===== src/rtl/utf8_stream_decoder.sv =====
// Streaming UTF-8 to code-point decoder with valid/ready on both sides and an output FIFO.
// Optional macro UTF8_REPLACE_EN: error entries carry U+FFFD instead of the raw value.
module utf8_stream_decoder #(
    parameter int          DEPTH    = 4,
    parameter logic [20:0] MAX_CP   = 21'h10FFFF,
    parameter bit          CHK_SURR = 1'b1
) (
    input  logic                         clk,
    input  logic                         rst,
    input  logic [7:0]                   in_data,
    input  logic                         in_valid,
    input  logic                         in_last,
    output logic                         in_ready,
    output logic [20:0]                  out_cp,
    output logic [2:0]                   out_err,
    output logic                         out_valid,
    input  logic                         out_ready,
    output logic                         busy,
    output logic [$clog2(DEPTH+1)-1:0]   count
);
    localparam int PW = (DEPTH > 1) ? $clog2(DEPTH) : 1;
    localparam int CW = $clog2(DEPTH+1);

    localparam logic [2:0] E_OK = 3'd0, E_INVALID = 3'd1, E_TRUNC = 3'd2,
                           E_OVERLONG = 3'd3, E_SURR = 3'd4, E_RANGE = 3'd5;

    typedef struct packed {
        logic [20:0] cp;
        logic [2:0]  err;
    } entry_t;

    typedef enum logic {IDLE, CONT} state_t;

    state_t      state, state_n;
    logic [1:0]  rem, rem_n, len, len_n;
    logic [20:0] acc, acc_n;
    logic        pend_cont;

    logic        xfer, is_cont, is_ascii, is_lead;
    logic [1:0]  lead_rem;
    logic [20:0] lead_acc;

    entry_t      e0, e1;
    logic        push0, push1;

    function automatic entry_t make_entry(input logic [20:0] cp, input logic [2:0] err);
        entry_t r;
`ifdef UTF8_REPLACE_EN
        r.cp = (err != E_OK) ? 21'h00FFFD : cp;
`else
        r.cp = cp;
`endif
        r.err = err;
        return r;
    endfunction

    function automatic logic [2:0] classify(input logic [20:0] v, input logic [1:0] l);
        logic [20:0] min_v;
        min_v = (l == 2'd3) ? 21'h10000 : (l == 2'd2) ? 21'h00800 : 21'h00080;
        if (v < min_v)                                    return E_OVERLONG;
        if (CHK_SURR && v >= 21'h0D800 && v <= 21'h0DFFF) return E_SURR;
        if (v > MAX_CP)                                   return E_RANGE;
        return E_OK;
    endfunction

    function automatic logic [PW-1:0] inc(input logic [PW-1:0] p);
        return (p == PW'(DEPTH-1)) ? '0 : p + 1'b1;
    endfunction

    assign xfer     = in_valid && in_ready;
    assign is_cont  = (in_data[7:6] == 2'b10);
    assign is_ascii = !in_data[7];
    assign is_lead  = (in_data >= 8'hC2) && (in_data <= 8'hF4);

    always_comb begin
        lead_rem = 2'd3;
        lead_acc = {18'd0, in_data[2:0]};
        if (in_data < 8'hE0) begin
            lead_rem = 2'd1;
            lead_acc = {16'd0, in_data[4:0]};
        end else if (in_data < 8'hF0) begin
            lead_rem = 2'd2;
            lead_acc = {17'd0, in_data[3:0]};
        end
    end

    always_ff @(posedge clk) begin
        if (rst) begin
            state <= IDLE;
            rem   <= '0;
            len   <= '0;
            acc   <= '0;
        end else begin
            state <= state_n;
            rem   <= rem_n;
            len   <= len_n;
            acc   <= acc_n;
        end
    end

    always_comb begin
        state_n   = state;
        rem_n     = rem;
        len_n     = len;
        acc_n     = acc;
        pend_cont = 1'b0;
        if (xfer) begin
            if (state == CONT && is_cont) begin
                acc_n   = {acc[14:0], in_data[5:0]};
                rem_n   = rem - 2'd1;
                state_n = (rem == 2'd1) ? IDLE : CONT;
            end else if (is_lead) begin
                state_n = CONT;
                rem_n   = lead_rem;
                len_n   = lead_rem;
                acc_n   = lead_acc;
            end else begin
                state_n = IDLE;
            end
            pend_cont = (state_n == CONT);
            // End of stream closes any open sequence; the TRUNC push comes from the output logic.
            if (in_last) state_n = IDLE;
        end
    end

    // Up to three candidate pushes, at most two live at once, packed in stream order.
    always_comb begin
        entry_t a, b, c;
        logic   va, vb, vc;
        a  = '0; b = '0; c = '0;
        va = 1'b0; vb = 1'b0; vc = 1'b0;
        if (xfer) begin
            if (state == CONT) begin
                if (is_cont) begin
                    va = (rem == 2'd1);
                    a  = make_entry(acc_n, classify(acc_n, len));
                end else begin
                    va = 1'b1;
                    a  = make_entry(acc, E_TRUNC);
                end
            end
            if (!(state == CONT && is_cont) && !is_lead) begin
                vb = 1'b1;
                b  = make_entry({13'd0, in_data}, is_ascii ? E_OK : E_INVALID);
            end
            if (in_last && pend_cont) begin
                vc = 1'b1;
                c  = make_entry(acc_n, E_TRUNC);
            end
        end
        push0 = va || vb || vc;
        push1 = 1'b0;
        e0    = c;
        e1    = c;
        if (va) begin
            e0    = a;
            e1    = vb ? b : c;
            push1 = vb || vc;
        end else if (vb) begin
            e0    = b;
            push1 = vc;
        end
    end

    assign busy = (state == CONT);

    entry_t          mem [DEPTH];
    logic [PW-1:0]   wptr, rptr;
    logic [CW-1:0]   cnt_n;
    logic            rdy_q, pop;

    assign out_valid = (count != '0);
    assign pop       = out_valid && out_ready;
    assign cnt_n     = count + CW'(push0) + CW'(push1) - CW'(pop);
    assign in_ready  = rdy_q && !rst;
    assign out_cp    = out_valid ? mem[rptr].cp  : '0;
    assign out_err   = out_valid ? mem[rptr].err : '0;

    always_ff @(posedge clk) begin
        if (rst) begin
            wptr  <= '0;
            rptr  <= '0;
            count <= '0;
            rdy_q <= 1'b1;
        end else begin
            count <= cnt_n;
            rdy_q <= (int'(DEPTH) - int'(cnt_n)) >= 2;
            if (pop) rptr <= inc(rptr);
            if (push1)      wptr <= inc(inc(wptr));
            else if (push0) wptr <= inc(wptr);
        end
    end

    always_ff @(posedge clk) begin
        if (!rst) begin
            if (push0) mem[wptr]      <= e0;
            if (push1) mem[inc(wptr)] <= e1;
        end
    end
endmodule


===== config.mk =====
export PLATFORM = ihp-sg13g2
export DESIGN_NAME = utf8_stream_decoder
export DESIGN_NICKNAME = d
export VERILOG_FILES = /design/src/rtl/utf8_stream_decoder.sv
export SDC_FILE = /design/constraint.sdc
export NUM_CORES = 1
export LEC_CHECK = 0
export BUFFER_PORTS_ARGS = -buffer_cell sg13g2_buf_2
export CORE_UTILIZATION = 55
export CTS_BUF_LIST = sg13g2_buf_4 sg13g2_buf_8
export CTS_CLUSTER_DIAMETER = 150
export DETAILED_ROUTE_END_ITERATION = 10
export GPL_ROUTABILITY_DRIVEN = 0
export PLACE_DENSITY_LB_ADDON = 0.08
export SLEW_MARGIN = 20
export SYNTH_ARGS = -nofsm -noshare
export SYNTH_HDL_FRONTEND = slang
export SYNTH_SLANG_ARGS = --single-unit

===== constraint.sdc =====
create_clock -name clk -period 2.2 [get_ports clk]
set_clock_uncertainty 0.05 [all_clocks]
set_input_delay 0.33 -clock clk [delete_from_list [all_inputs] [get_ports clk]]
set_output_delay 0.33 -clock clk [all_outputs]
set_load 0.01 [all_outputs]

After elaboration in Yosys (flattened, before gate mapping)
Memory sizes are Yosys's and may differ from the RTL's. A register that Yosys moved wholly into a read port is not among the register bits.
Index checks and enable logic that the tools add are counted.
{"block": "word_totals", "ram_bits": 96, "n_memories": 1, "output_inout_bits": 30, "word_cells": 125, "regBits": 34}
{"memory": "mem", "words": 4, "width": 24, "read_ports": 1, "rd_ports_with_merged_regs": 1, "write_ports": 2, "line": "167", "text": "entry_t mem [DEPTH];"}
{"block": "op_classes", "n_lt_le_gt_ge": 9, "n_eq_ne": 7, "addsub": 8, "reduce_logical": 19, "bitwise": 1, "muxes": 72}
{"cell": "two-way mux 24 bit", "count": 8}
{"cell": "two-way mux 21 bit", "count": 5}
{"cell": "two-way mux 1 bit", "count": 37}
{"cell": "two-way mux 11 bit", "count": 2}
{"cell": ">= comparator 21 x 16 -> 1 bit (second input constant)", "count": 1}
{"cell": "greater-than comparator 21 bit (second input constant)", "count": 1}
{"cell": "less-or-equal comparator 21 x 16 -> 1 bit (second input constant)", "count": 1}
{"cell": "< comparator 21 x 17 -> 1 bit", "count": 1}
{"cell": "two-way mux 3 bit", "count": 7}
{"cell": "two-way mux 2 bit", "count": 10}
{"cell": "two-way mux 17 bit", "count": 1}
{"cell": "< comparator 8 bit (second input constant)", "count": 2}
{"cell": "equality test 2 bit (second input constant)", "count": 6}
{"cell": "two-way mux 12 bit", "count": 1}
{"cell": ">= comparator 8 bit (second input constant)", "count": 1}
{"cell": "less-or-equal comparator 8 bit (second input constant)", "count": 1}
{"cell": "logical AND 1 bit", "count": 8}
{"cell": "adder 2 x 1 -> 2 bit (second input constant)", "count": 3}
{"cell": "adder 3 x 1 -> 3 bit", "count": 2}
{"cell": ">= comparator 4 x 3 -> 1 bit (second input constant)", "count": 1}
{"cell": "two-way mux 4 bit", "count": 1}
{"cell": "nonzero test 2 bit", "count": 2}
{"cell": "subtractor 3 x 3 -> 4 bit (first input constant)", "count": 1}
{"cell": "zero test 1 bit", "count": 3}
{"cell": "8 further kinds", "count": 10}

Longest topological paths before layout
Gate-level depths: netlist (run 1).
{"block": "logic_depth", "depth_word": 27, "depth_mapped": 13, "depth_no_buf": 8}

Worst setup path before layout (run 1)
Ideal clock, no wire load.
{"block": "synth_path", "path_type": "input -> register", "from": "input port in_data[4]", "to": "memory mem[3][6] (netlist name)", "path_buffers": 5, "setup_ps": 128, "arrival_ps": 1648, "stages": 13, "required_time_ps": 2022, "path_slack_ps": 375, "path_cell_list": "buf_8 > and4_2 > a221oi_1 > or3_1 > buf_8 > nand3_1 > and2_2 > buf_8 > nand3_1 > buf_8 > buf_16 > a22oi_1 > o21ai_1"}
{"element": "from (decl)", "line": "10", "text": "input logic [7:0] in_data,"}
{"element": "to (decl)", "line": "167"}

==> results by group, run 1 <==
Drt
  • Via count: 6532
  • Iter 0 DRT Violations: 437
  • First drt pass iteration count: 5
  • WL per Instance: 28.2 um
  • Via density: 6.39
  • Wirelength, routed: 28.8 mm
  • DRC violations left: 0
  • Routed Antenna Nets: 0

Yosys
  • Synth top area share: 0.476
  • Synth top area cells: dfrbpq_1 (48%), o21ai_1 (8.6%), mux4_1 (6.7%)
  • Post-Syn Instances: 778
  • Leading area contributor after synthesis: dfrbpq_1
  • Yosys synthesis warning count: 1
  • FF+latch count, synth: 132
  • Syn Area/Cell: 17.5 um2
  • Mapped Area: 0.0136 mm2
  • Sequential fraction of the synthesis area: 0.476
  • Dominant synthesized flop cell: dfrbpq_1
  • Netlist cell types: 38

Worst hold path
  • Hold WC Path Type: input port to register
  • Hold path endpoint: acc[0]
  • Min-delay src: in_data[0]
  • Hold depth: 3

Clock network
  • CTS buffer count: 49
  • Clock sinks: 132
  • Worst-case clock buffer depth: 3
  • CTS root buffer: buf_8
  • Cts hold-fix bufs: 0
  • Cts repair resizes: 0
  • CTS tree: built
  • Buffers inserted during post-CTS setup optimization: 0
  • Clock Latency Late Sink: 0.30 ns
  • H-tree depth: 5
  • Clock Pin Slew Worst Setup and Hold Paths: 0.02 ns

Floorplanning
  • Die Area: 0.0369 mm2
  • FP Rows: 41
  • Die width: 192 um
  • Tap Count: 0
  • Core ar.: 0.0243 mm2
  • Total I/O pin count: 43
  • Die height: 192 um
  • Initial Utilization: 0.560

Pwr
  • Internal: 5.72 mW
  • Pwr dens: 455 mW/mm2
  • Sw Ratio: 0.204
  • VDD IR max: 0.00870 V
  • Comb pwr share: 0.163
  • Sw Pwr: 1.46 mW
  • Power Total: 7.18 mW
  • Part of the power in registers: 0.494
  • P_leak: 611 nW
  • Clock share of power: 0.343

STA
  • Unrepaired setup endpoints after global routing: false
  • Slew margin rel.: 0.842
  • Final Hold Fails: 0
  • Fmax: 0.525 GHz
  • Final Critical Period: 1.90 ns
  • Final Setup Violations: 0
  • Setup_tns: 0 ns
  • Slew @ Worst Pin: 0.397 ns
  • Hold WS: 0.192 ns
  • Period utilization: 0.865
  • Fin. max-slew vios: 0
  • Max-fanout violation count: 1

GRT
  • All-Layer GR Usage: 0.107
  • First-pass GRT wire length: 45.5 mm
  • Vias in the first global route: 6696
  • Congestion Overflow GR: 0
  • Initial antenna violation count: 0
  • Largest net degree at the start of global routing: 17

Worst setup path
  • Class of the most critical setup path: input port to register
  • R2R cell count: 9
  • Reg2reg end: mem[2][10]
  • Crit path capture type: register
  • Worst Path Arrival: 2.02 ns
  • FF-to-FF setup slack: 0.32 ns
  • WP data required: 2.31 ns
  • Startpoint types: input port
  • Crit path max fanout: 8
  • Worst R2R Start: busy

Layout
  • Area delta synth->final: 16.2%
  • Nets: 1034
  • Multi-input combinational cell area: 0.00591 mm2
  • Reg area: 0.00647 mm2
  • ANT cells: 0
  • Fillers: 1253
  • Post-route core utilization: 0.650
  • Share of cells above drive strength 1: 0.116
  • Fin cells: 1023
  • Most frequent cells in the layout: dfrbpq_1 (132), tiehi (132), o21ai_1 (129), buf_1 (87), a22oi_1 (63)

Placed design
  • Placed cell count: 970
  • Buffers on Ports: 42
  • Final HPWL DP: 21.5 mm

Status
  • Failing checks: max-fanout violations
  • Outcome: finished, violations left

Run
  • Max Cap Viol: 0
## flip-flops by register name, indices dropped and copies added, names as in the netlist, named ones only
| signal | count |
|---|---|
| count | 3 |
| rptr | 2 |
| len | 2 |
| acc | 21 |
| mem | 96 |
| wptr | 2 |
| rdy_q | 1 |
| busy | 1 |
| rem | 2 |
## power groups by stage
stage          Clock (mW)  Combinational (mW)  Sequential [mW]
6_report             2.47                1.17             3.55
5_1_grt              2.60                1.26             3.56
4_1_cts              2.47                1.17             3.55
3_5_place_dp            0                1.16             3.57
3_3_place_gp            0                1.15             3.57
2_1_floorplan           0               0.970             3.51
## worst max path at each step
stage                           from  slack [ns]  cells after the start    endpoint
after floorplan           in_data[4]        0.37                     13   mem[3][6]
after global placement    in_data[7]        0.13                     11  mem[2][10]
after detailed placement  in_data[6]        0.01                     12  mem[3][23]
after CTS                   register        0.28                      4   out_cp[6]
after global routing      in_data[6]        0.18                     12  mem[3][23]
final                     in_data[3]        0.30                     11   mem[2][6]
## kinds of logic after synthesis
group / share of synthesized area
compound gates: 0.177
xor+xnor: 0.00962
buf+inv: 0.0881
flops: 0.476
mux: 0.0780
other cells: 0.000535
simple gates: 0.170
## cells in the mapped netlist, types with 9 or more instances
cell type and instances:
a21oi_1 37, a22oi_1 63, and2_1 13, buf_1 36, buf_2 17, buf_8 22
dfrbpq_1 132, inv_1 10, mux4_1 24, nand2_1 58, nand3_1 49, nor2_1 52
nor2b_1 30, nor3_1 15, nor4_1 9, o21ai_1 129
## area by class of cell
cell class | count | share of cell area
clock buffers | 49 | 0.0733
clock inverters | 4 | 0.00138
inverters | 10 | 0.00345
multi-input cells | 550 | 0.375
flip-flops and latches | 132 | 0.410
tie cells | 132 | 0.0607
repair buffers | 146 | 0.0766
## critical path, cell delays in order
cell and delay, ns:
buf_2 0.10, nor4_1 0.23, nor2_1 0.09, a221oi_1 0.27, a21oi_2 0.14, buf_1 0.16
and2_1 0.20, a21oi_1 0.12, buf_1 0.17, a22oi_1 0.11, o21ai_1 0.08
## per-layer routing
| layer | part of all wire | wire [um] | up-vias | track usage |
|---|---|---|---|---|
| Metal5 | 0.00045 | 13 | - | 0 |
| Metal4 | 0.046 | 1320 | 4 | 0.00230 |
| Metal3 | 0.46 | 13300 | 232 | 0.177 |
| Metal2 | 0.49 | 14200 | 3001 | 0.257 |
| Metal1 | - | - | 3295 | - |
## per-stage QoR
stage | setup WS, ns | area, um2
6_report | 0.296 | 15800
5_1_grt | 0.179 | 15800
4_1_cts | 0.282 | 15800
3_5_place_dp | 0.0139 | 14600
3_3_place_gp | 0.128 | 14600
2_1_floorplan | 0.375 | 14500
Power figures use the tool's default switching activity.
==> run 2: changes to the inputs <==
--- a/config.mk
+++ b/config.mk
@@ -6,7 +6,7 @@
 export NUM_CORES = 1
 export LEC_CHECK = 0
 export BUFFER_PORTS_ARGS = -buffer_cell sg13g2_buf_2
-export CORE_UTILIZATION = 55
+export CORE_UTILIZATION = 45
 export CTS_BUF_LIST = sg13g2_buf_4 sg13g2_buf_8
 export CTS_CLUSTER_DIAMETER = 150
 export DETAILED_ROUTE_END_ITERATION = 10
==> run 2 against run 1 <==
The run still ends with max-fanout violations unresolved; non-clock buffer count decreased by 1; maximum frequency fell by 1.1%; critical path depth is 2 lower; sequential cell count is the same; cell area grew 0.29%; worst setup slack got worse by 0.021 ns; combinational power barely moved; clock power is 2% lower; routed wire length increased by 2.9%.
==> results by group, run 2 (same netlist as run 1, synthesis figures left out) <==
Clock network
  • Buffers inserted during post-CTS setup optimization: 0
  • Cts hold-fix bufs: 0
  • Clock Pin Slew Worst Setup and Hold Paths: 0.03 ns
  • H-tree depth: 5
  • CTS tree: built
  • Cts repair resizes: 0
  • CTS buffer count: 49
  • Clock Latency Late Sink: 0.30 ns
  • Worst-case clock buffer depth: 3
  • CTS root buffer: buf_8
  • Clock sinks: 132

STA
  • Final worst setup slack: 0.275 ns
  • Slew @ Worst Pin: 0.371 ns
  • Unrepaired setup endpoints after global routing: false
  • Setup_tns: 0 ns
  • Final Setup Violations: 0
  • Final Hold Fails: 0
  • Fmax: 0.519 GHz
  • Slew margin rel.: 0.852
  • Max-fanout violation count: 1
  • Fin. max-slew vios: 0
  • Period utilization: 0.875
  • Final Critical Period: 1.92 ns

Layout
  • Largest register FFs: 96
  • Share of cells above drive strength 1: 0.122
  • ANT cells: 0
  • Area delta synth->final: 16.5%
  • Largest registers: mem: 96 flops, acc: 21 flops, count: 3 flops
  • Most frequent cells in the layout: dfrbpq_1 (132), tiehi (132), o21ai_1 (129), buf_1 (80), a22oi_1 (63)
  • Top reg by flops: mem
  • Nets: 1033

Placed design
  • Buffers on Ports: 42
  • Final HPWL DP: 22.6 mm
  • Pre-CTS setup slack: 0.0163 ns

Floorplanning
  • Die Area: 0.0436 mm2
  • Core ar.: 0.0295 mm2
  • Initial Utilization: 0.461
  • Die width: 209 um
  • Die height: 209 um
  • FP Rows: 45
  • Tap Count: 0
  • Total I/O pin count: 43

Worst setup path
  • Startpoint types: register
  • Worst Path Arrival: 2.04 ns
  • Crit path max fanout: 8
  • R2R cell count: 9
  • Class of the most critical setup path: register to register
  • WP data required: 2.32 ns
  • Crit path capture type: register

Drt
  • First drt pass iteration count: 4
  • DRC violations left: 0
  • Iter 0 DRT Violations: 292
  • Via density: 6.29
  • WL per Instance: 29.0 um
  • Routed Antenna Nets: 0
  • Via count: 6430
  • Wirelength, routed: 29.7 mm

GRT
  • Initial antenna violation count: 0
  • Largest net degree at the start of global routing: 17
  • Vias in the first global route: 6669
  • First-pass GRT wire length: 45.6 mm
  • Congestion Overflow GR: 0
  • All-Layer GR Usage: 0.0923

Run
  • Max Cap Viol: 0

Worst hold path
  • Hold WC Path Type: input port to register
  • Hold depth: 3

Status
  • Failing checks: max-fanout violations
  • Outcome: finished, violations left

Pwr
  • P_leak: 926 nW
  • Pwr dens: 452 mW/mm2
  • VDD IR max: 0.00553 V
run 2: cell count changes in the layout (fill, tap and decap cells not counted):
| cell | previous run | this run |
|---|---|---|
| buf_2 | 53 | 58 |
| buf_8 | 50 | 54 |
| buf_1 | 87 | 80 |
| buf_4 | 5 | 2 |
run 2: power by group:
group | internal (mW) | switching [mW] | total [mW]
combinational | 0.637 | 0.561 | 1.20
sequential | 3.45 | 0.0826 | 3.54
clock | 1.63 | 0.793 | 2.42
run 2: worst max-delay path, stage by stage, from the launching register on:
cell and delay [ns]:
dfrbpq_1 0.29, nand3b_1 0.23, buf_1 0.14, nor2_1 0.09, buf_1 0.16, buf_1 0.13, a22oi_1 0.14, o21ai_1 0.34
a22oi_1 0.15, o21ai_1 0.06
run 2: cell type report:
| cell class | count | area (um2) |
|---|---|---|
| clock buffer | 49 | 1160 |
| clock inverter | 4 | 21.8 |
| fill | 1688 | 13700 |
| inverter | 10 | 54.4 |
| multi-input combinational | 550 | 5910 |
| sequential | 132 | 6470 |
| tie | 132 | 958 |
| timing repair buffer | 145 | 1250 |
run 2: routing by layer:
layer | vias to the layer above | routed length (um) | GRT usage
Metal1 | 3299 | - | -
Metal5 | - | 0 | 0
Metal3 | 133 | 14000 | 0.158
Metal4 | 0 | 662 | 0.000715
Metal2 | 2998 | 14900 | 0.216
run 2: final timing paths:
kind,from,endpoint,slack (ns)
max,busy,mem[2][8],0.28
min reg2reg,mem[3][13],mem[3][13],0.23
min,in_data[0],acc[0],0.19
max reg2reg,busy,mem[2][8],0.28
run 2: metrics by stage:
stage,hold WS [ns],cells,total power [mW],area (um2),util
after global placement,0.222,969,4.74,14600,0.497
after CTS,0.186,1022,7.19,15800,0.537
final,0.192,1022,7.16,15800,0.537
after detailed placement,0.226,969,4.76,14600,0.497
after floorplan,0.212,909,4.48,14500,-
after global routing,0.202,1022,7.40,15800,0.537
==> run 3: changes to the inputs <==
--- a/config.mk
+++ b/config.mk
@@ -6,7 +6,7 @@
 export NUM_CORES = 1
 export LEC_CHECK = 0
 export BUFFER_PORTS_ARGS = -buffer_cell sg13g2_buf_2
-export CORE_UTILIZATION = 45
+export CORE_UTILIZATION = 33
 export CTS_BUF_LIST = sg13g2_buf_4 sg13g2_buf_8
 export CTS_CLUSTER_DIAMETER = 150
 export DETAILED_ROUTE_END_ITERATION = 10
==> run 3 against run 2 <==
Register-to-register slack got worse by 0.08 ns; die area rose by 30%; core utilization fell by 15 points; cell count rose by 0.29%; power rose by 0.46%; count of clock-buffer cells in the layout did not move; the run still ends with max-fanout violations unresolved; maximum frequency fell by 3.9%; worst hold slack got worse by 0.054 ns; routed wire length rose by 7.8%; critical path depth fell by 1; critical path type unchanged.
==> results by group, run 3 (same netlist as run 1, synthesis figures left out) <==
Drt
  • WL per Instance: 31.2 um
  • DRC violations left: 0
  • Routed Antenna Nets: 0
  • First drt pass iteration count: 4
  • Wirelength, routed: 32.0 mm
  • Iter 0 DRT Violations: 400
  • Via density: 6.36
  • Via count: 6520

GRT
  • Vias in the first global route: 6847
  • Largest net degree at the start of global routing: 17
  • First-pass GRT wire length: 49.0 mm
  • Initial antenna violation count: 0
  • All-Layer GR Usage: 0.0754
  • Congestion Overflow GR: 0

Worst setup path
  • Crit path max fanout: 5
  • R2R cell count: 8
  • Crit. Startpoint: rem[0]
  • WP data required: 2.32 ns
  • Class of the most critical setup path: register to register
  • Reg2reg end: mem[2][5]
  • Crit. path cell count: 8
  • Worst R2R Start: rem[0]
  • Worst Path Arrival: 2.12 ns
  • FF-to-FF setup slack: 0.20 ns
  • Startpoint types: register
  • Top delay family on crit path: compound AO/OA/AOI/OAI gates
  • CP bufs+invs: 2
  • Critical path's slowest cell: a221oi_1
  • Crit path capture type: register
  • Crit-path max cell delay: 0.41 ns
  • Crit-path cells: nand2b_1 -> a221oi_1 -> buf_1 -> and2_1 -> a221oi_1 -> buf_1 -> a22oi_1 -> o21ai_1
  • Crit path to: mem[2][5]

Layout
  • Top reg by flops: mem
  • Post-route core utilization: 0.391
  • Nets: 1036
  • Fin cells: 1025
  • ANT cells: 0
  • Area delta synth->final: 16.7%
  • Cell area after layout: 0.0158 mm2
  • Share of cells above drive strength 1: 0.122
  • Largest register FFs: 96
  • Largest registers: mem: 96 flops, acc: 21 flops, count: 3 flops
  • Most frequent cells in the layout: dfrbpq_1 (132), tiehi (132), o21ai_1 (129), buf_1 (84), a22oi_1 (63)

Clock network
  • Cts hold-fix bufs: 0
  • Clock Pin Slew Worst Setup and Hold Paths: 0.03 ns
  • Clock Latency Late Sink: 0.31 ns
  • Worst-case clock buffer depth: 3
  • Cts repair resizes: 0
  • CTS root buffer: buf_8
  • CTS tree: built
  • H-tree depth: 5
  • Buffers inserted during post-CTS setup optimization: 0
  • Clock sinks: 132
  • CTS buffer count: 49

Status
  • Failing checks: max-fanout violations
  • Outcome: finished, violations left

Placed design
  • Buffers on Ports: 42
  • Placed cell count: 972
  • Final HPWL DP: 24.7 mm
  • Pre-CTS setup slack: -0.0272 ns
  • Placement-stage cell area: 0.0147 mm2

STA
  • Fin. max-slew vios: 0
  • Hold WS: 0.138 ns
  • Final worst setup slack: 0.196 ns
  • Setup_tns: 0 ns
  • Unrepaired setup endpoints after global routing: false
  • Slew margin rel.: 0.828
  • Period utilization: 0.911
  • Final Critical Period: 2.00 ns
  • Slew @ Worst Pin: 0.431 ns
  • Max-fanout violation count: 1
  • Final Hold Fails: 0
  • Final Setup Violations: 0
  • Fmax: 0.499 GHz

Floorplanning
  • Tap Count: 0
  • Total I/O pin count: 43
  • Initial Utilization: 0.335
  • Die height: 238 um
  • Die width: 238 um
  • Die Area: 0.0566 mm2
  • FP Rows: 53
  • Core ar.: 0.0406 mm2

Worst hold path
  • Hold WC Path Type: input port to register

Pwr
  • P_leak: 1610 nW
  • VDD IR max: 0.0152 V
  • Power Total: 7.19 mW
  • Pwr dens: 454 mW/mm2

Run
  • Max Cap Viol: 0
## run 3: cell types whose count changed in the layout (fill, tap and decap cells not counted)
cell	delta
buf_1	+4
buf_4	+1
buf_2	-2
nor2_1	-1
nor2_2	+1
## run 3: power breakdown
group          switching [mW]  internal, mW  total (mW)
clock                   0.803          1.63        2.44
combinational           0.558         0.647        1.21
sequential             0.0979          3.45        3.55
## run 3: worst min-delay path by stage
stage | to | start | cells after the start | slack [ns]
2_1_floorplan | mem[1][11] | mem[1][11] | 2 | 0.21
3_3_place_gp | mem[1][14] | mem[1][14] | 2 | 0.23
3_5_place_dp | mem[3][14] | mem[3][14] | 2 | 0.23
4_1_cts | acc[19] | rst | 2 | 0.13
5_1_grt | acc[18] | rst | 2 | 0.12
6_report | acc[19] | rst | 2 | 0.14
## run 3: final cells by class
| type | instances | area [um2] |
|---|---|---|
| clock inverter | 4 | 21.8 |
| clock buffer | 49 | 1160 |
| timing repair buffer | 148 | 1280 |
| inverter | 10 | 54.4 |
| sequential | 132 | 6470 |
| tie | 132 | 958 |
| multi-input combinational | 550 | 5910 |
| fill | 2591 | 24700 |
## run 3: routing by layer
layer	track usage	vias up	wire length [um]	share of wire
Metal3	0.125	132	14700	0.46
Metal1	-	3301	-	-
Metal4	0	4	998	0.031
Metal2	0.182	3083	16200	0.51
Metal5	0	-	21	0.00066
